This run uses the ASAP7 PDK with modified .lib files. The gates' delay, capacitance and power values were changed, so the results differ from those of the original ASAP7. The other PDK files (.lef, .gds, wire RC) are unchanged.

--- src/rtl/spiral_path_sequencer.sv ---
// spiral_path_sequencer: UP-RIGHT-DOWN-LEFT movement sequencer with debounce, rounds, abort and leg timeout
module spiral_path_sequencer #(
  parameter int NUM_ROUNDS   = 4,
  parameter int DEBOUNCE_CYC = 3,
  parameter int TIMEOUT_CYC  = 1000,
  localparam int ROUND_W     = ($clog2(NUM_ROUNDS) > 1) ? $clog2(NUM_ROUNDS) : 1
) (
  input  logic               clk,
  input  logic               rst,
  input  logic               start_i,
  input  logic               abort_i,
  input  logic [3:0]         sensor_i,
  output logic [3:0]         movement_sel_o,
  output logic [ROUND_W-1:0] round_idx_o,
  output logic               busy_o,
  output logic               done_o,
  output logic               timeout_err_o
);
  localparam int DW = $clog2(DEBOUNCE_CYC) + 1;
  localparam int TW = $clog2(TIMEOUT_CYC) + 1;
  typedef enum logic [1:0] {IDLE, MOVE, DONE, FAULT} state_t;
  state_t             state_q, state_d;
  logic [1:0]         dir_q, dir_d;
  logic [ROUND_W-1:0] round_q, round_d;
  logic [DW-1:0]      deb_q, deb_d;
  logic [TW-1:0]      tmr_q, tmr_d;
  logic               hit, adv, tout, last;
  assign hit  = sensor_i[dir_q];
  assign adv  = hit && (deb_q == DW'(DEBOUNCE_CYC - 1));
  assign tout = (TIMEOUT_CYC != 0) && (tmr_q == TW'(TIMEOUT_CYC - 1));
  assign last = round_q == ROUND_W'(NUM_ROUNDS - 1);
  // state and counter registers
  always_ff @(posedge clk or posedge rst) begin
    if (rst) begin
      state_q <= IDLE;
      dir_q   <= '0;
      round_q <= '0;
      deb_q   <= '0;
      tmr_q   <= '0;
    end else begin
      state_q <= state_d;
      dir_q   <= dir_d;
      round_q <= round_d;
      deb_q   <= deb_d;
      tmr_q   <= tmr_d;
    end
  end
  // next state: abort beats leg advance, which beats timeout
  always_comb begin
    state_d = state_q;
    dir_d   = dir_q;
    round_d = round_q;
    deb_d   = deb_q;
    tmr_d   = tmr_q;
    case (state_q)
      IDLE: if (start_i) begin
        state_d = MOVE;
        dir_d   = '0;
        round_d = '0;
        deb_d   = '0;
        tmr_d   = '0;
      end
      MOVE: if (abort_i) state_d = IDLE;
      else if (adv) begin
        deb_d = '0;
        tmr_d = '0;
        dir_d = dir_q + 2'd1;
        if (dir_q == 2'd3) begin
          if (last) state_d = DONE;
          else round_d = round_q + ROUND_W'(1);
        end
      end else begin
        deb_d = hit ? deb_q + DW'(1) : '0;
        tmr_d = tmr_q + TW'(1);
        if (tout) state_d = FAULT;
      end
      DONE: state_d = IDLE;
      default: if (abort_i) state_d = IDLE;
    endcase
  end
  assign movement_sel_o = (state_q == MOVE) ? 4'b0001 << dir_q : 4'b0000;
  assign round_idx_o    = (state_q == IDLE) ? '0 : round_q;
  assign busy_o         = state_q == MOVE;
  assign done_o         = state_q == DONE;
  assign timeout_err_o  = state_q == FAULT;
endmodule

--- config.mk ---
export PLATFORM = asap7
export DESIGN_NAME = spiral_path_sequencer
export DESIGN_NICKNAME = d
export VERILOG_FILES = /design/src/rtl/spiral_path_sequencer.sv
export SDC_FILE = /design/constraint.sdc
export NUM_CORES = 1
export LEC_CHECK = 0
export ABC_AREA = 1
export CORE_MARGIN = 1
export CORE_UTILIZATION = 60
export CORNER = TC
export CTS_CLUSTER_DIAMETER = 10
export DETAILED_ROUTE_END_ITERATION = 6
export DONT_BUFFER_PORTS = 1
export GPL_TIMING_DRIVEN = 0
export PLACE_DENSITY = 0.75
export SYNTH_ARGS = -nofsm -noshare
export SYNTH_HDL_FRONTEND = slang
export SYNTH_SLANG_ARGS = --single-unit
export TC_NLDM_LIB_FILES = /design/modified/asap7sc7p5t_AO_RVT_TT_nldm_211120.lib /design/modified/asap7sc7p5t_INVBUF_RVT_TT_nldm_220122.lib /design/modified/asap7sc7p5t_OA_RVT_TT_nldm_211120.lib /design/modified/asap7sc7p5t_SIMPLE_RVT_TT_nldm_211120.lib /design/modified/asap7sc7p5t_SEQ_RVT_TT_nldm_220123.lib
--- constraint.sdc ---
# times in ps, capacitances in fF
create_clock -name clk -period 510 [get_ports clk]
set_clock_uncertainty 10 [all_clocks]
set_input_delay 25.5 -clock clk [delete_from_list [all_inputs] [get_ports clk]]
set_output_delay 25.5 -clock clk [all_outputs]
set_load 5 [all_outputs]
--- asap7_excerpts/config.mk ---
# Some lines of asap7/config.mk
# The design's config.mk overrides what is set with ?=.
export DONT_USE_CELLS          = *x1p*_ASAP7* *xp*_ASAP7*
export DONT_USE_CELLS          += SDF* ICG*
export PLACE_DENSITY ?= 0.60
export MIN_ROUTING_LAYER       ?= M2
export MIN_CLK_ROUTING_LAYER   ?= M4
export MAX_ROUTING_LAYER       ?= M7
--- asap7_excerpts/tech.lef ---
# Some lines of asap7/lef/asap7_tech_1x_201209.lef
LAYER M1
  TYPE ROUTING ;
  DIRECTION VERTICAL ;
  PITCH 0.036 ;
  WIDTH 0.018 ;
END M1
LAYER M2
  TYPE ROUTING ;
  DIRECTION HORIZONTAL ;
  WIDTH 0.018 ;
  PITCH 0.045 0.036 ;
END M2
LAYER M3
  TYPE ROUTING ;
  DIRECTION VERTICAL ;
  PITCH 0.036 ;
  WIDTH 0.018 ;
END M3
LAYER M4
  TYPE ROUTING ;
  DIRECTION HORIZONTAL ;
  PITCH 0.048 ;
  WIDTH 0.024 ;
END M4
LAYER M5
  TYPE ROUTING ;
  DIRECTION VERTICAL ;
  PITCH 0.048 ;
  WIDTH 0.024 ;
END M5
LAYER M6
  TYPE ROUTING ;
  DIRECTION HORIZONTAL ;
  PITCH 0.064 ;
  WIDTH 0.032 ;
END M6
LAYER M7
  TYPE ROUTING ;
  DIRECTION VERTICAL ;
  PITCH 0.064 ;
  WIDTH 0.032 ;
  TYPE ROUTING ;
  DIRECTION VERTICAL ;
END M7
# Some lines of asap7/lef/asap7sc7p5t_28_R_1x_220121a.lef
SITE asap7sc7p5t
  CLASS CORE ;
  SIZE 0.054 BY 0.270 ;
END asap7sc7p5t
--- asap7_excerpts/setRC.tcl ---
# Some lines of asap7/setRC.tcl
# Resistance in kohm and capacitance in fF, per um of wire. Final timing uses extracted values instead.
set_layer_rc -layer M2 -resistance 4.62311E-02 -capacitance 1.84542E-01
set_layer_rc -layer M3 -resistance 3.63251E-02 -capacitance 1.53955E-01
set_layer_rc -layer M4 -resistance 2.03083E-02 -capacitance 1.89434E-01
set_layer_rc -layer M5 -resistance 1.93005E-02 -capacitance 1.71593E-01
set_layer_rc -layer M6 -resistance 1.18619E-02 -capacitance 1.76146E-01
set_layer_rc -layer M7 -resistance 1.25311E-02 -capacitance 1.47030E-01
set_wire_rc -signal -resistance 3.23151E-02 -capacitance 1.73323E-01
set_wire_rc -clock -resistance 5.13971E-02 -capacitance 1.44549E-01
--- asap7_excerpts/modified/cells.lib ---
/* modified .lib: these are not the original PDK's values */
/* Excerpt of the modified library that the flow read. Cells: for some kinds of gate, the type with
   the most total area after synthesis (run 1). Some cells of the worst setup path after synthesis
   (run 1) are included. Some of that path's arcs have their delay table, with only the index points
   near the path's slews and loads. Of an arc's conditions, only those that set its delay on the
   path are kept. Further tables are examples, with their first few index points only. Units and
   nominal conditions, the same in each file, are given once. Everything else is left out. */
/* /design/modified/asap7sc7p5t_AO_RVT_TT_nldm_211120.lib (modified) */
library (asap7sc7p5t_AO_RVT_TT_nldm_211120) {
  delay_model : table_lookup;
  capacitive_load_unit (1,ff);
  leakage_power_unit : "1pW";
  time_unit : "1ps";
  voltage_unit : "1V";
  input_threshold_pct_fall : 50;
  input_threshold_pct_rise : 50;
  nom_voltage : 0.7;
  output_threshold_pct_fall : 50;
  output_threshold_pct_rise : 50;
  slew_lower_threshold_pct_fall : 10;
  slew_lower_threshold_pct_rise : 10;
  slew_upper_threshold_pct_fall : 90;
  slew_upper_threshold_pct_rise : 90;
  lu_table_template (delay_template_7x7_x1) {
    variable_1 : input_net_transition;
    variable_2 : total_output_net_capacitance;
  }
  cell (AOI21x1_ASAP7_75t_R) {
    area : 0.11664;
    leakage_power () {
      value : 102.837;
    }
    pin (Y) {
      direction : output;
      function : "(!A1 * !B) + (!A2 * !B)";
      timing () {
        related_pin : "B";
        timing_sense : negative_unate;
        timing_type : combinational;
        when : "(A1 * !A2)";
        cell_fall (delay_template_7x7_x1) {
          index_1 ("40, 80");
          index_2 ("0.72, 1.44, 2.88, 5.76");
          values ( \
            "20.5839, 25.6637, 33.5805, 46.0743", \
            "27.2483, 34.1733, 45.1141, 61.8961" \
          );
        }
      }
    }
    pin (A1) {
      direction : input;
      capacitance : 0.990143;
    }
    pin (A2) {
      direction : input;
      capacitance : 0.857327;
    }
    pin (B) {
      direction : input;
      capacitance : 1.00959;
    }
  }
}
/* /design/modified/asap7sc7p5t_INVBUF_RVT_TT_nldm_220122.lib (modified) */
library (asap7sc7p5t_INVBUF_RVT_TT_nldm_211120) {
  lu_table_template (delay_template_7x7_x1) {
    variable_1 : input_net_transition;
    variable_2 : total_output_net_capacitance;
  }
  cell (BUFx12f_ASAP7_75t_R) {
    area : 0.26244;
    leakage_power () {
      value : 351.974;
    }
    pin (Y) {
      direction : output;
      function : "A";
      timing () {
        related_pin : "A";
        timing_sense : positive_unate;
        timing_type : combinational;
        cell_rise (delay_template_7x7_x1) {
          index_1 ("20, 40, 80");
          index_2 ("5.76, 11.52");
          values ( \
            "23.2231, 26.1827", \
            "28.8213, 31.8578", \
            "36.5158, 39.6789" \
          );
        }
      }
    }
    pin (A) {
      direction : input;
      capacitance : 2.31945;
    }
  }
  cell (INVx1_ASAP7_75t_R) {
    area : 0.04374;
    leakage_power () {
      value : 42.4618;
    }
    pin (Y) {
      direction : output;
      function : "!A";
    }
    pin (A) {
      direction : input;
      capacitance : 0.526939;
    }
  }
  cell (INVx2_ASAP7_75t_R) {
    area : 0.05832;
    pin (Y) {
      direction : output;
      function : "!A";
      timing () {
        related_pin : "A";
        timing_sense : negative_unate;
        timing_type : combinational;
        cell_rise (delay_template_7x7_x1) {
          index_1 ("20, 40, 80");
          index_2 ("1.44, 2.88, 5.76");
          values ( \
            "21.145, 28.3047, 39.6908", \
            "28.3996, 38.3595, 53.1194", \
            "38.2476, 52.0334, 72.7716" \
          );
        }
      }
    }
    pin (A) {
      direction : input;
      capacitance : 1.01389;
    }
  }
}
/* /design/modified/asap7sc7p5t_OA_RVT_TT_nldm_211120.lib (modified) */
library (asap7sc7p5t_OA_RVT_TT_nldm_211120) {
  lu_table_template (delay_template_7x7_x1) {
    variable_1 : input_net_transition;
    variable_2 : total_output_net_capacitance;
  }
  cell (OA21x2_ASAP7_75t_R) {
    area : 0.10206;
    leakage_power () {
      value : 83.5763;
    }
    pin (Y) {
      direction : output;
      function : "(A1 * B) + (A2 * B)";
      timing () {
        related_pin : "A1";
        timing_sense : positive_unate;
        timing_type : combinational;
        cell_rise (delay_template_7x7_x1) {
          index_1 ("5, 10");
          index_2 ("1.44, 2.88, 5.76");
          values ( \
            "42.4905, 49.9197, 62.8141", \
            "45.5542, 52.9783, 65.8568" \
          );
        }
      }
    }
    pin (A1) {
      direction : input;
      capacitance : 0.460388;
    }
    pin (A2) {
      direction : input;
      capacitance : 0.48546;
    }
    pin (B) {
      direction : input;
      capacitance : 0.475303;
    }
  }
}
/* /design/modified/asap7sc7p5t_SIMPLE_RVT_TT_nldm_211120.lib (modified) */
library (asap7sc7p5t_SIMPLE_RVT_TT_nldm_211120) {
  lu_table_template (delay_template_7x7_x1) {
    variable_1 : input_net_transition;
    variable_2 : total_output_net_capacitance;
  }
  power_lut_template (power_template_7x7_x1) {
    variable_1 : input_transition_time;
    variable_2 : total_output_net_capacitance;
  }
  cell (AND3x1_ASAP7_75t_R) {
    area : 0.08748;
    leakage_power () {
      value : 65.494;
    }
    pin (Y) {
      direction : output;
      function : "(A * B * C)";
      timing () {
        related_pin : "A";
        timing_sense : positive_unate;
        timing_type : combinational;
        cell_rise (delay_template_7x7_x1) {
          index_1 ("5, 10, 20");
          index_2 ("0.72, 1.44, 2.88");
          values ( \
            "24.3126, 28.511, 35.6912", \
            "25.7509, 30.0019, 37.0995", \
            "28.9323, 33.061, 40.2286" \
          );
        }
      }
      internal_power () {
        related_pin : "C";
        rise_power (power_template_7x7_x1) {
          index_1 ("5, 10, 20");
          index_2 ("0.72, 1.44, 2.88");
          values ( \
            "0.0769198, 0.0802752, 0.0838816", \
            "0.0743904, 0.077592, 0.08122", \
            "0.0706614, 0.0735662, 0.0753683" \
          );
        }
      }
    }
    pin (A) {
      direction : input;
      capacitance : 0.507189;
    }
    pin (B) {
      direction : input;
      capacitance : 0.475593;
    }
    pin (C) {
      direction : input;
      capacitance : 0.474969;
    }
  }
  cell (NAND2x1_ASAP7_75t_R) {
    area : 0.08748;
    leakage_power () {
      value : 50.1795;
    }
    pin (Y) {
      direction : output;
      function : "(!A) + (!B)";
      timing () {
        related_pin : "A";
        timing_sense : negative_unate;
        timing_type : combinational;
        cell_rise (delay_template_7x7_x1) {
          index_1 ("5, 10");
          index_2 ("0.72, 1.44");
          values ( \
            "14.7355, 18.9446", \
            "17.1713, 21.5187" \
          );
        }
      }
    }
    pin (A) {
      direction : input;
      capacitance : 0.891165;
    }
    pin (B) {
      direction : input;
      capacitance : 0.891298;
    }
  }
  cell (NOR2x1_ASAP7_75t_R) {
    area : 0.08748;
    leakage_power () {
      value : 36.9283;
    }
    pin (Y) {
      direction : output;
      function : "(!A * !B)";
      internal_power () {
        related_pin : "B";
        rise_power (power_template_7x7_x1) {
          index_1 ("5, 10");
          index_2 ("0.72, 1.44, 2.88");
          values ( \
            "0.228081, 0.232551, 0.235763", \
            "0.22085, 0.227728, 0.229636" \
          );
        }
      }
    }
    pin (A) {
      direction : input;
      capacitance : 0.801088;
    }
    pin (B) {
      direction : input;
      capacitance : 0.813744;
    }
  }
  cell (NOR2x2_ASAP7_75t_R) {
    area : 0.1458;
    pin (Y) {
      direction : output;
      function : "(!A * !B)";
      timing () {
        related_pin : "B";
        timing_sense : negative_unate;
        timing_type : combinational;
        cell_fall (delay_template_7x7_x1) {
          index_1 ("5, 10, 20, 40, 80, 160");
          index_2 ("1.44, 2.88, 5.76, 11.52, 23.04");
          values ( \
            "10.9889, 14.5242, 21.4987, 35.165, 62.388", \
            "13.3024, 16.8629, 23.9256, 37.6729, 64.9261", \
            "17.1155, 21.6702, 29.0241, 42.6852, 69.8978", \
            "22.3562, 28.6252, 38.1971, 53.0809, 80.1721", \
            "29.5165, 37.9092, 51.1615, 70.8866, 101.405", \
            "39.4294, 50.8251, 68.8662, 95.9836, 136.598" \
          );
        }
      }
    }
    pin (A) {
      direction : input;
      capacitance : 1.54463;
    }
    pin (B) {
      direction : input;
      capacitance : 1.64066;
    }
  }
  cell (TIEHIx1_ASAP7_75t_R) {
    area : 0.04374;
    leakage_power () {
      value : 0.333197;
    }
    pin (H) {
      direction : output;
      function : "1";
    }
  }
  cell (XOR2x2_ASAP7_75t_R) {
    area : 0.16038;
    leakage_power () {
      value : 134.005;
    }
    pin (Y) {
      direction : output;
      function : "(A * !B) + (!A * B)";
      timing () {
        related_pin : "A";
        timing_sense : positive_unate;
        timing_type : combinational;
        when : "!B";
        cell_rise (delay_template_7x7_x1) {
          index_1 ("5, 10, 20");
          index_2 ("1.44, 2.88");
          values ( \
            "24.8611, 29.0774", \
            "26.163, 30.3765", \
            "28.5771, 32.7709" \
          );
        }
      }
    }
    pin (A) {
      direction : input;
      capacitance : 0.79192;
    }
    pin (B) {
      direction : input;
      capacitance : 0.835947;
    }
  }
}
/* /design/modified/asap7sc7p5t_SEQ_RVT_TT_nldm_220123.lib (modified) */
library (asap7sc7p5t_SEQ_RVT_TT_nldm_220123) {
  lu_table_template (delay_template_7x7) {
    variable_1 : input_net_transition;
    variable_2 : total_output_net_capacitance;
  }
  power_lut_template (passive_power_template_7x1) {
    variable_1 : input_transition_time;
  }
  cell (DFFASRHQNx1_ASAP7_75t_R) {
    area : 0.37908;
    leakage_power () {
      value : 144.278;
    }
    pin (QN) {
      direction : output;
      function : "IQN";
      timing () {
        related_pin : "CLK";
        timing_sense : non_unate;
        timing_type : rising_edge;
        cell_fall (delay_template_7x7) {
          index_1 ("5, 10");
          index_2 ("2.88, 5.76");
          values ( \
            "70.5769, 84.6776", \
            "72.3927, 86.4932" \
          );
        }
      }
    }
    pin (CLK) {
      direction : input;
      capacitance : 0.45827;
      internal_power () {
        when : "(!D * !RESETN * !SETN * !QN)";
        rise_power (passive_power_template_7x1) {
          index_1 ("5, 10, 20");
          values ( \
            "0.277695, 0.274672, 0.269597" \
          );
        }
      }
    }
    pin (D) {
      direction : input;
      capacitance : 0.556062;
    }
    pin (RESETN) {
      direction : input;
      capacitance : 0.732392;
    }
    pin (SETN) {
      direction : input;
      capacitance : 1.06866;
    }
    ff (IQN,IQNN) {
      clear : "!SETN";
      clocked_on : "CLK";
      next_state : "!D";
      preset : "!RESETN";
    }
  }
}
Results with the modified .lib:
# Use of the excerpt's cells after synthesis (run 1)
# synth_cells_by_type
cell,count,area_um2
DFFASRHQNx1,20,7.582
NOR2x1,26,2.274
AND3x1,16,1.400
AOI21x1,11,1.283
XOR2x2,8,1.283
NAND2x1,14,1.225
INVx1,22,0.962
NOR2x2,3,0.437
BUFx12f,1,0.262
OA21x2,2,0.204
INVx2,1,0.058
TIEHIx1,1,0.044
types not in the excerpt (13),32,3.397
all cells,157,20.412

# Slew, load and delay along the worst setup path after synthesis (run 1)
# OpenSTA, ideal clock, no wires.
# synth_path_start
kind,register to register
launch_clock_arrival_ps,0.0
# synth_arcs
cell,pins,edges,in_slew_ps,output_load_fF,arc_delay_ps
DFFASRHQNx1,CLK->QN,rise->fall,0.0,4.30,75.7
INVx2,A->Y,fall->rise,49.5,2.65,39.9
NOR2x2,B->Y,rise->fall,45.7,10.81,53.7
INVx3,A->Y,fall->rise,72.7,1.82,34.5
AOI21x1,B->Y,rise->fall,40.3,1.63,26.8
NOR2x2,B->Y,fall->rise,32.5,5.86,37.5
BUFx12f,A->Y,rise->rise,49.6,9.12,32.5
NOR2x2,B->Y,rise->fall,15.3,1.01,14.1
AOI21x1,B->Y,fall->rise,22.6,0.56,21.2
# synth_capture
t_arrival_ps,335.8
t_required_ps,471.0
path_slack_ps,135.2

Results with the modified .lib:
==> key figures, run 1 <==
Clocking
  – CTS Buffer Depth: 2
  – H-tree levels: 1
  – Setup Fix Bufs, Post-CTS: 0
  – Cts bufs inserted: 3
  – # clock sinks: 20
  – CTS tree: built
  – Clock slew at the register clock pins of the worst setup and hold paths: 39 ps
  – Post_cts resized: 0
  – Worst-Skew Late Latency: 55 ps
  – Root Buffer: BUFx2
  – Cts hold-fix bufs: 4

Worst hold path
  – Worst Hold End: state_q[0]$_DFFE_PP0P_
  – Worst min-delay path startpoint: start_i
  – Hold Path Class: in -> reg
  – Hold path depth: 4

STA
  – Slew Limit Fails: 0
  – Setup TNS: 0 ps
  – Final period utilization: 78.9%
  – Final Hold Vio Count: 0
  – Endpoints failing setup: 0
  – RSZ-0062 raised after global routing: false
  – Fmax: 2480 MHz
  – Tmin final: 403 ps
  – Worst slew margin: 70.3%
  – Worst-Margin Slew: 95.1 ps

GRT
  – Global-route wire length before repair: 543 um
  – Largest net degree at the start of global routing: 12
  – Grt total ovfl: 0
  – Tot GR Track Use: 7.03%
  – Vias in the first global route: 1,309

Setup path
  – Worst r2r src: state_q[0]$_DFFE_PP0P_
  – Worst r2r dst: dir_q[1]$_DFFE_PP0P_
  – CP max-delay cell: DFFASRHQNx1
  – Worst Path Max Fanout: 10
  – Critical Path AT: 428 ps
  – CP top delay family: simple AND/OR/NAND/NOR gates
  – R2R depth: 9
  – WS Path Type: reg -> reg
  – Critical Path End Type: flop
  – R2R Setup Slk: 107 ps
  – Crit path largest cell delay: 92 ps
  – CP Launch Type: flop
  – CP Cell Sequence: INVx4 > AND3x4 > INVx5 > NAND2x2 > INVx4 > NOR2x2 > BUFx12f > NOR2x2 > AOI21x1
  – Critical Path RT: 535 ps
  – CP bufs+invs: 4

Layout
  – Antenna fix cells: 0
  – Layout Cells excl Fill: 229
  – Share of cells above drive strength 1: 25.1%
  – Final Net Count: 196
  – Area delta synth->final: 14.9%

Detailed routing
  – M2 WL: 115 um
  – Via density: 5.85
  – WL M3: 164 um
  – DRC: 0
  – Vias: 1,339
  – Final ANT Viol Nets: 0
  – 1st-pass router iterations: 2
  – Routed length per instance: 1.38 um
  – DR WL M4: 26 um
  – Total Wirelength: 317 um
  – Starting DRC count in detailed routing: 6

Floorplan
  – Core area: 32.8 um^2
  – # rows: 21
  – Die width: 7.83 um
  – Chip height: 7.83 um
  – Starting Density: 62.3%
  – Die ar.: 61.3 um^2
  – IO Count: 17

Yosys
  – Seq/Total Area, Yosys: 37.1%
  – Unique cell type count in the Yosys netlist: 25
  – YS warnings: 1
  – Avg Cell Area, Syn: 0.130 um^2
  – Post-Syn Area: 20.4 um^2
  – Post-synthesis register bit count: 20
  – Post-synthesis instance total: 157

Run status
  – Outcome: finished, final reports clean

Power and ir drop
  – Lkg Pwr: 9.31 nW
  – VDD IR max: 8.52 mV
  – Pwr/cell area: 11,200 nW/um^2

Place
  – Routability cong.: 0.507
  – Placed insts: 221
  – I/O Buffers: 0
  – Post-DP HPWL: 252 um

Job
  – Max-cap viol count: 0
[how the worst max path moves through the flow]
stage                                      start                   end  slack, ps  cells past startpoint
after detailed placement  state_q[1]$_DFFE_PP0P_  dir_q[1]$_DFFE_PP0P_        109                      8
final                     state_q[0]$_DFFE_PP0P_  dir_q[1]$_DFFE_PP0P_        107                      9
after global placement    state_q[0]$_DFFE_PP0P_  dir_q[1]$_DFFE_PP0P_        114                      9
after global routing        dir_q[0]$_DFFE_PP0P_  dir_q[1]$_DFFE_PP0P_         90                      9
after CTS                 state_q[1]$_DFFE_PP0P_  dir_q[1]$_DFFE_PP0P_        105                      8
after floorplan           state_q[1]$_DFFE_PP0P_  dir_q[1]$_DFFE_PP0P_        135                      8
[final cells by class]
| cell class | instances | area (um^2) |
|---|---|---|
| Fill cell | 186 | 9.32 |
| Buffer | 4 | 0.481 |
| Timing Repair Buffer | 7 | 0.583 |
| Inverter | 29 | 1.56 |
| Tap cell | 42 | 1.22 |
| Sequential cell | 20 | 7.58 |
| Tie cell | 20 | 0.875 |
| Clock buffer | 4 | 0.394 |
| Multi-Input combinational cell | 103 | 10.7 |
[logic make-up (layout without fill, tap and decap cells)]
family | after synthesis | in the layout | synth area share, %
AOI/OAI and AO/OA | 23 | 23 | 12.7
xor gates and xnor gates | 10 | 10 | 7.86
DFF | 20 | 20 | 37.1
buffers and inverters | 33 | 44 | 10.0
and+or+nand+nor | 70 | 70 | 32.1
other | 1 | 20 | 0.214
[metrics by stage]
step	worst slack (ps)	total power, mW	hold slack, ps	utilization [%]	instance area [um^2]
global route	89.7	0.273	6.91	71.6	23.4
finish	107	0.262	8.37	71.6	23.4
CTS	105	0.264	6.54	71.6	23.4
global placement	114	0.228	47.1	68.6	22.5
detailed placement	109	0.231	9.32	69.5	22.8
floorplan	135	0.216	45.1	-	21.2
[report_power, final]
group | total [mW] | switching, mW | internal (mW)
sequential | 0.0761 | 0.0182 | 0.0580
combinational | 0.154 | 0.0915 | 0.0627
clock | 0.0321 | 0.0143 | 0.0178
[registers in the layout, indices dropped and copies added (netlist names)]
signal and count:
tmr_q 11, state_q 2, deb_q 3, round_q 2, dir_q 2
[cell usage in the layout (no fill, tap or decap)]
cell type	n
AO21x1	4
BUFx12f	1
AND2x2	7
AO32x1	1
INVx1	22
NAND2x2	2
BUFx8	1
AO22x1	4
NAND2x1	14
INVx2	1
AOI21x1	11
NOR2x2	3
BUFx3	2
DFFASRHQNx1	20
XOR2x2	8
AND3x4	1
INVx5	2
OAI21x1	1
BUFx2	10
AND4x1	1
INVx3	1
AND3x1	16
XNOR2x2	2
NOR2x1	26
INVx4	3
TIEHIx1	20
BUFx4f	1
OA21x2	2
[cell usage after synthesis]
cell / instances / area share, %
INVx1: 22 / 4.7
INVx3: 1 / 0.36
AND4x1: 1 / 0.50
AND3x4: 1 / 1.0
INVx2: 1 / 0.29
XOR2x2: 8 / 6.3
AO21x1: 4 / 1.7
OAI21x1: 1 / 0.57
BUFx12f: 1 / 1.3
NAND2x2: 2 / 1.4
NOR2x2: 3 / 2.1
AO22x1: 4 / 2.6
DFFASRHQNx1: 20 / 37
AO32x1: 1 / 0.57
TIEHIx1: 1 / 0.21
INVx4: 3 / 1.3
NAND2x1: 14 / 6.0
XNOR2x2: 2 / 1.6
AOI21x1: 11 / 6.3
AND2x2: 7 / 3.0
BUFx2: 3 / 1.1
NOR2x1: 26 / 11
INVx5: 2 / 1.0
OA21x2: 2 / 1.0
AND3x1: 16 / 6.9
[metal layers]
| layer | track usage, % | vias to the layer above | part of all wire, % |
|---|---|---|---|
| M2 | 14.6 | 746 | 36 |
| M5 | 2.59 | 0 | 3.5 |
| M7 | 0 | - | 0 |
| M3 | 14.8 | 56 | 52 |
| M4 | 2.36 | 13 | 8.2 |
| M1 | - | 524 | - |
| M6 | 0 | 0 | 0 |
[worst reg2reg max path, stage delays in order (launching register included)]
cell and delay [ps]:
DFFASRHQNx1 92, INVx4 32, AND3x4 41, INVx5 20, NAND2x2 37, INVx4 36
NOR2x2 43, BUFx12f 34, NOR2x2 16, AOI21x1 22
Note: power is estimated with default switching activity, not from simulation.
==> inputs of run 2 (changes only) <==
Settings changed: CORE_UTILIZATION 60 to 56, PLACE_DENSITY 0.75 to 0.74.
Clock period 510 ps to 360 ps, I/O delays scaled along.
Results with the modified .lib:
==> run 2 against run 1 <==
  * The flow now finishes with violations (setup timing)
  * Sequential power grew 33%
  * First-iteration DRC count grew to 4.0 times the previous value
  * Global-route usage is essentially flat
  * Sequential cell count is the same
  * Register-to-register slack lost 110 ps
  * Critical endpoint is now tmr_q[2]$_DFFE_PP0P_
==> key figures, run 2 (same netlist as run 1, synthesis figures left out) <==
Run status
  – Outcome: finished with violations
  – Failing checks: setup timing

GRT
  – Grt total ovfl: 0 (unchanged)
  – Largest net degree at the start of global routing: 12 (unchanged)
  – Vias in the first global route: 1,371 (+4.7%)
  – Tot GR Track Use: 6.98% (-0.050 points)
  – Global-route wire length before repair: 585 um (+7.7%)

Setup path
  – Worst r2r src: state_q[0]$_DFFE_PP0P_
  – CP max-delay cell: DFFASRHQNx1
  – WS Path Type: reg -> reg
  – Critical Path End Type: flop
  – R2R depth: 8 (-1)
  – Critical Path AT: 396 ps (-32 ps)
  – CP Cell Sequence: BUFx3 > NOR2x2 > INVx3 > AOI21x1 > NOR2x2 > BUFx12f > NOR2x1 > AND2x2
  – Most frequent CP cell: NOR2x2
  – Critical Path RT: 389 ps (-146 ps)
  – Worst r2r dst: tmr_q[2]$_DFFE_PP0P_
  – Worst Path Max Fanout: 10 (unchanged)
  – R2R Setup Slk: -7 ps (-114 ps)
  – Crit path largest cell delay: 89 ps (-4 ps)
  – CP Launch Type: flop

Detailed routing
  – Starting DRC count in detailed routing: 24 (+18)
  – Total Wirelength: 339 um (+6.9%)
  – Via density: 5.56 (-4.9%)
  – 1st-pass router iterations: 2 (unchanged)
  – Vias: 1,374 (+2.6%)
  – Final ANT Viol Nets: 0 (unchanged)
  – DRC: 0 (unchanged)
  – Routed length per instance: 1.37 um (-0.85%)

STA
  – Final period utilization: 102% (+23 points)
  – Fmax: 2730 MHz (+9.8%)
  – Endpoints failing setup: 4 (+4)
  – RSZ-0062 raised after global routing: true
  – Worst-Margin Slew: 87.8 ps (-7.29 ps)
  – Slew Limit Fails: 0 (unchanged)
  – Final Hold Vio Count: 0 (unchanged)
  – Final WS setup: -6.60 ps (-114 ps)
  – Worst slew margin: 72.6% (+2.3 points)
  – Tmin final: 367 ps (-35.9 ps)

Layout
  – Area delta synth->final: 24.3%
  – Layout Cells excl Fill: 247 (+7.9%)
  – Commonest non-fill, non-tap cell in the layout: NOR2x1
  – Final Net Count: 212 (+8.2%)
  – Most frequent cells in the layout: 25 x NOR2x1, 22 x INVx1, 20 x DFFASRHQNx1, 20 x TIEHIx1, 15 x AND3x1
  – Fill cells: 182 (-2.2%)
  – Share of cells above drive strength 1: 32.5% (+7.4 points)
  – Area of the multi-input gates: 11.0 um^2 (+2.2%)
  – Antenna fix cells: 0 (unchanged)
  – Post-layout instance area: 25.4 um^2 (+8.2%)
  – Biggest regs: tmr_q x11, deb_q x3
  – Largest register by flop count: tmr_q
  – Register Area: 7.58 um^2 (unchanged)
  – Max reg flops: 11 (unchanged)

Floorplan
  – Die width: 8.04 um (+2.6%)
  – Die ar.: 64.6 um^2 (+5.3%)
  – IO Count: 17 (unchanged)
  – Chip height: 8.04 um (+2.6%)
  – # rows: 22 (+4.8%)
  – Starting Density: 57.3% (-5.0 points)
  – Core area: 35.6 um^2 (+8.7%)

Power and ir drop
  – Pwr/cell area: 17,000 nW/um^2 (+52%)
  – Lkg Pwr: 10.5 nW (+13%)
  – Overall Power: 0.432 mW (+65%)
  – VDD IR max: 6.78 mV (-20%)

Place
  – Post-DP HPWL: 263 um (+4.7%)
  – DP Worst Slack: -41.8 ps (-150 ps)
  – Placed insts: 222 (+0.45%)
  – Post-DP Area: 22.8 um^2 (+0.13%)
  – Routability cong.: 0.511 (+0.83%)
  – I/O Buffers: 0 (unchanged)

Clocking
  – Root Buffer: BUFx2
  – Clock slew at the register clock pins of the worst setup and hold paths: 39 ps (about the same)
  – Cts bufs inserted: 3 (unchanged)
  – # clock sinks: 20 (unchanged)
  – H-tree levels: 1 (unchanged)
  – CTS tree: built
  – CTS Buffer Depth: 2 (unchanged)
  – Worst-Skew Late Latency: 54 ps (about the same)

Job
  – Max-cap viol count: 0 (unchanged)

Worst hold path
  – Hold path depth: 4 (unchanged)
  – Worst min-delay path startpoint: start_i
  – Hold Path Class: in -> reg
  – Worst Hold End: state_q[0]$_DFFE_PP0P_
run 2: worst max-delay path by stage:
stage / startpoint / end / cells after the start
after floorplan: state_q[1]$_DFFE_PP0P_ / dir_q[1]$_DFFE_PP0P_ / 8
after global placement: state_q[0]$_DFFE_PP0P_ / dir_q[1]$_DFFE_PP0P_ / 9
after detailed placement: state_q[0]$_DFFE_PP0P_ / dir_q[1]$_DFFE_PP0P_ / 9
after CTS: state_q[1]$_DFFE_PP0P_ / dir_q[1]$_DFFE_PP0P_ / 8
after global routing: state_q[1]$_DFFE_PP0P_ / dir_q[1]$_DFFE_PP0P_ / 8
final: state_q[0]$_DFFE_PP0P_ / tmr_q[2]$_DFFE_PP0P_ / 8
run 2: what timing repair did:
| action | in CTS | in global routing |
|---|---|---|
| setup endpoints to repair | 17 | 10 |
| hold buffers | 4 | 0 |
| endpoints found under the hold margin | 8 | 0 |
| pin swaps | 6 | 4 |
| gates resized for setup | 0 | 4 |
| setup buffers | 14 | 3 |
run 2: power breakdown:
group,total [mW],leakage [nW],switching [mW],internal [mW]
logic,0.286,8.75,0.148,0.138
clock network,0.0454,0.191,0.0201,0.0252
registers,0.101,1.56,0.0194,0.0821
run 2: area by class of cell:
| type | instances | share of cell area (%) |
|---|---|---|
| Multi-Input combinational cell | 103 | 43.3 |
| Buffer | 4 | 1.90 |
| Tie cell | 20 | 3.45 |
| Sequential cell | 20 | 29.9 |
| Clock buffer | 4 | 1.55 |
| Inverter | 29 | 6.15 |
| Tap cell | 44 | 5.06 |
| Timing Repair Buffer | 23 | 8.74 |
run 2: through the flow:
stage               TNS, ps  util (%)  hold slack, ps
finish                -16.4      71.3            4.16
detailed placement     -297      64.0            22.0
global placement       -219      63.3            39.1
global route          -78.8      71.3            3.21
floorplan             -20.0         -            37.6
CTS                   -16.2      69.9           0.277
run 2: routing by layer:
metal	up-vias	share of wire, %	GRT usage (%)	wire (um)
M4	13	8.3	2.39	28
M1	556	-	-	-
M7	-	0	0	0
M3	63	51	14.9	173
M2	742	38	14.9	129
M5	0	2.4	1.78	8
M6	0	0	0	0
run 2: worst max-delay path: cells and delay by family (launching register included):
family	cells	cell delay (ps)
AOI/OAI and AO/OA	1	34
buffers and inverters	3	99
DFF	1	89
and+or+nand+nor	4	118
==> inputs of run 3 (changes only) <==
Settings changed: CORE_UTILIZATION 56 to 40, PLACE_DENSITY 0.74 to 0.56.
Results with the modified .lib:
==> run 3 against run 2 <==
  * The flow still finishes with violations (setup timing)
  * Sequential cell count unchanged
  * Clock power is 31% lower
  * Combinational power increased by 2%
  * Global-route usage shrank 1.6 points
==> key figures, run 3 (same netlist as run 1, synthesis figures left out) <==
Power and ir drop
  – VDD IR max: 3.04 mV (-55%)
  – Net Sw Power: 0.188 mW (+0.24%)
  – Cell Int Power: 0.240 mW (-2.2%)
  – Lkg Pwr: 10.4 nW (-0.53%)
  – Pwr/cell area: 16,700 nW/um^2 (-2.3%)
  – Combinational share of power: 68.4% (+2.4 points)
  – Sw frac: 43.9% (+0.61 points)
  – Register share of total power: 24.3% (+0.8 points)
  – Clock group share of total power: 7.4% (-3.1 points)

GRT
  – Largest net degree at the start of global routing: 11 (-1)
  – M3 usage: 11.6% (-3.4 points)
  – Tot GR Track Use: 5.39% (-1.6 points)
  – M4 Use GR: 1.15% (-1.2 points)
  – Grt M2 use: 11.7% (-3.2 points)
  – Vias in the first global route: 1,398 (+2.0%)
  – Busiest grt layer: M2
  – Global-route wire length before repair: 604 um (+3.2%)
  – Grt total ovfl: 0 (unchanged)

Clocking
  – Cts bufs inserted: 3 (unchanged)
  – CTS Buffer Depth: 2 (unchanged)
  – Worst-Skew Late Latency: 53 ps (about the same)
  – Root Buffer: BUFx2
  – CTS tree: built
  – Clock slew at the register clock pins of the worst setup and hold paths: 38 ps (about the same)
  – # clock sinks: 20 (unchanged)
  – H-tree levels: 1 (unchanged)

Setup path
  – Crit path largest cell delay: 84 ps (-4 ps)
  – Worst Path Max Fanout: 10 (unchanged)
  – Critical Path AT: 402 ps (+6 ps)
  – Critical Path End Type: flop
  – Most frequent CP cell: NOR2x2
  – Worst path depth: 8 (unchanged)
  – WS Path Type: reg -> reg
  – CP Launch Type: flop
  – CP bufs+invs: 3 (unchanged)
  – CP Cell Sequence: INVx2 > NOR2x2 > INVx3 > AOI21x1 > NOR2x2 > BUFx12f > NOR2x1 > AND2x2
  – CP top delay family: simple AND/OR/NAND/NOR gates
  – Critical Path RT: 387 ps (-2 ps)
  – CP max-delay cell: DFFASRHQNx1
  – R2R depth: 8 (unchanged)

Layout
  – Max reg flops: 11 (unchanged)
  – Layout Utilization: 51.7% (-20 points)
  – Final Net Count: 217 (+2.4%)
  – Biggest regs: tmr_q x11, deb_q x3
  – Share of cells above drive strength 1: 33.8% (+1.3 points)
  – Layout Cells excl Fill: 259 (+4.9%)
  – Most frequent cells in the layout: 24 x NOR2x1, 22 x INVx1, 20 x DFFASRHQNx1, 20 x TIEHIx1, 19 x BUFx3
  – Area delta synth->final: 25.7%
  – Antenna fix cells: 0 (unchanged)
  – Commonest non-fill, non-tap cell in the layout: NOR2x1
  – Largest register by flop count: tmr_q
  – Post-layout instance area: 25.7 um^2 (+1.1%)

STA
  – Endpoints failing setup: 5 (+1)
  – RSZ-0062 raised after global routing: true
  – Slew Limit Fails: 0 (unchanged)
  – Final WS setup: -14.5 ps (-7.87 ps)
  – Hold_ws: 11.3 ps (+7.11 ps)
  – Fmax: 2670 MHz (-2.1%)
  – Setup TNS: -46.9 ps (-30.5 ps)
  – Tmin final: 374 ps (+7.87 ps)
  – Worst-Margin Slew: 88.8 ps (+0.952 ps)
  – Final Hold Vio Count: 0 (unchanged)
  – Worst slew margin: 72.3% (-0.30 points)
  – Final period utilization: 104% (+2.2 points)

Detailed routing
  – Final ANT Viol Nets: 0 (unchanged)
  – DRC: 0 (unchanged)
  – 1st-pass router iterations: 3 (+1)
  – Total Wirelength: 350 um (+3.2%)
  – Routed length per instance: 1.35 um (-1.5%)
  – Starting DRC count in detailed routing: 49 (+100%)
  – Vias: 1,417 (+3.1%)
  – Via density: 5.47 (-1.6%)

Job
  – Max-cap viol count: 0 (unchanged)

Place
  – Post-DP HPWL: 267 um (+1.4%)
  – Placed insts: 230 (+3.6%)
  – Routability cong.: 0.517 (+1.2%)
  – I/O Buffers: 0 (unchanged)
  – Post-DP Area: 23.0 um^2 (+1.0%)

Floorplan
  – Core area: 49.7 um^2 (+39%)
  – Starting Density: 41.1% (-16 points)
  – Chip height: 9.14 um (+14%)
  – Die width: 9.14 um (+14%)
  – IO Count: 17 (unchanged)
  – # rows: 26 (+18%)
  – Die ar.: 83.6 um^2 (+29%)

Run status
  – Failing checks: setup timing
  – Outcome: finished with violations

Worst hold path
  – Hold Path Class: in -> reg
  – Hold path depth: 5 (+1)
-- run 3: final timing paths --
kind	startpoint	end	slack, ps
min in group asynchronous	rst	dir_q[0]$_DFFE_PP0P_	15
worst max-delay path	state_q[1]$_DFFE_PP0P_	tmr_q[2]$_DFFE_PP0P_	-14
worst min register to register	tmr_q[10]$_DFFE_PP0P_	tmr_q[10]$_DFFE_PP0P_	74
worst max register to register	state_q[1]$_DFFE_PP0P_	tmr_q[2]$_DFFE_PP0P_	-14
max in group asynchronous	rst	tmr_q[9]$_DFFE_PP0P_	297
worst min-delay path	start_i	state_q[0]$_DFFE_PP0P_	11
-- run 3: area by class of cell --
class | instances | area (um^2)
plain buffers | 4 | 0.481
clock buffers | 3 | 0.219
fillers | 288 | 24.0
inverters | 29 | 1.56
multi-input cells | 103 | 10.9
flip-flops and latches | 20 | 7.58
well taps | 52 | 1.52
tie cells | 20 | 0.875
repair buffers | 28 | 2.51
-- run 3: power by group through the flow --
stage               clock network [mW]  logic, mW  registers [mW]
floorplan                            0      0.199           0.107
global placement                     0      0.214           0.110
detailed placement                   0      0.218           0.110
CTS                             0.0323      0.274           0.104
global route                    0.0341      0.306           0.105
finish                          0.0315      0.292           0.104
-- run 3: through the flow --
| step | setup slack, ps | total power [mW] |
|---|---|---|
| after floorplan | -13.6 | 0.306 |
| after global placement | -39.4 | 0.324 |
| after detailed placement | -41.9 | 0.328 |
| after CTS | -10.4 | 0.410 |
| after global routing | -29.4 | 0.445 |
| final | -14.5 | 0.427 |
-- run 3: worst register-to-register path: stages, from the launching register on --
cell and delay (ps):
DFFASRHQNx1 84, INVx2 34, NOR2x2 58, INVx3 31
AOI21x1 33, NOR2x2 35, BUFx12f 33, NOR2x1 17
AND2x2 23
-- run 3: timing repair --
item                                    in CTS  in global routing
endpoints found under the setup margin      16                 18
resized for setup                            2                  1
hold endpoints to repair                    12                  0
hold buffers                                 6                  0
setup buffers                               15                  5
pin swaps                                    4                  6
-- run 3: per-layer routing --
layer  share of wire [%]  routed length, um
M7                     0                  0
M6                     0                  0
M5                   2.6                  9
M4                   4.3                 15
M3                    54                190
M2                    39                135
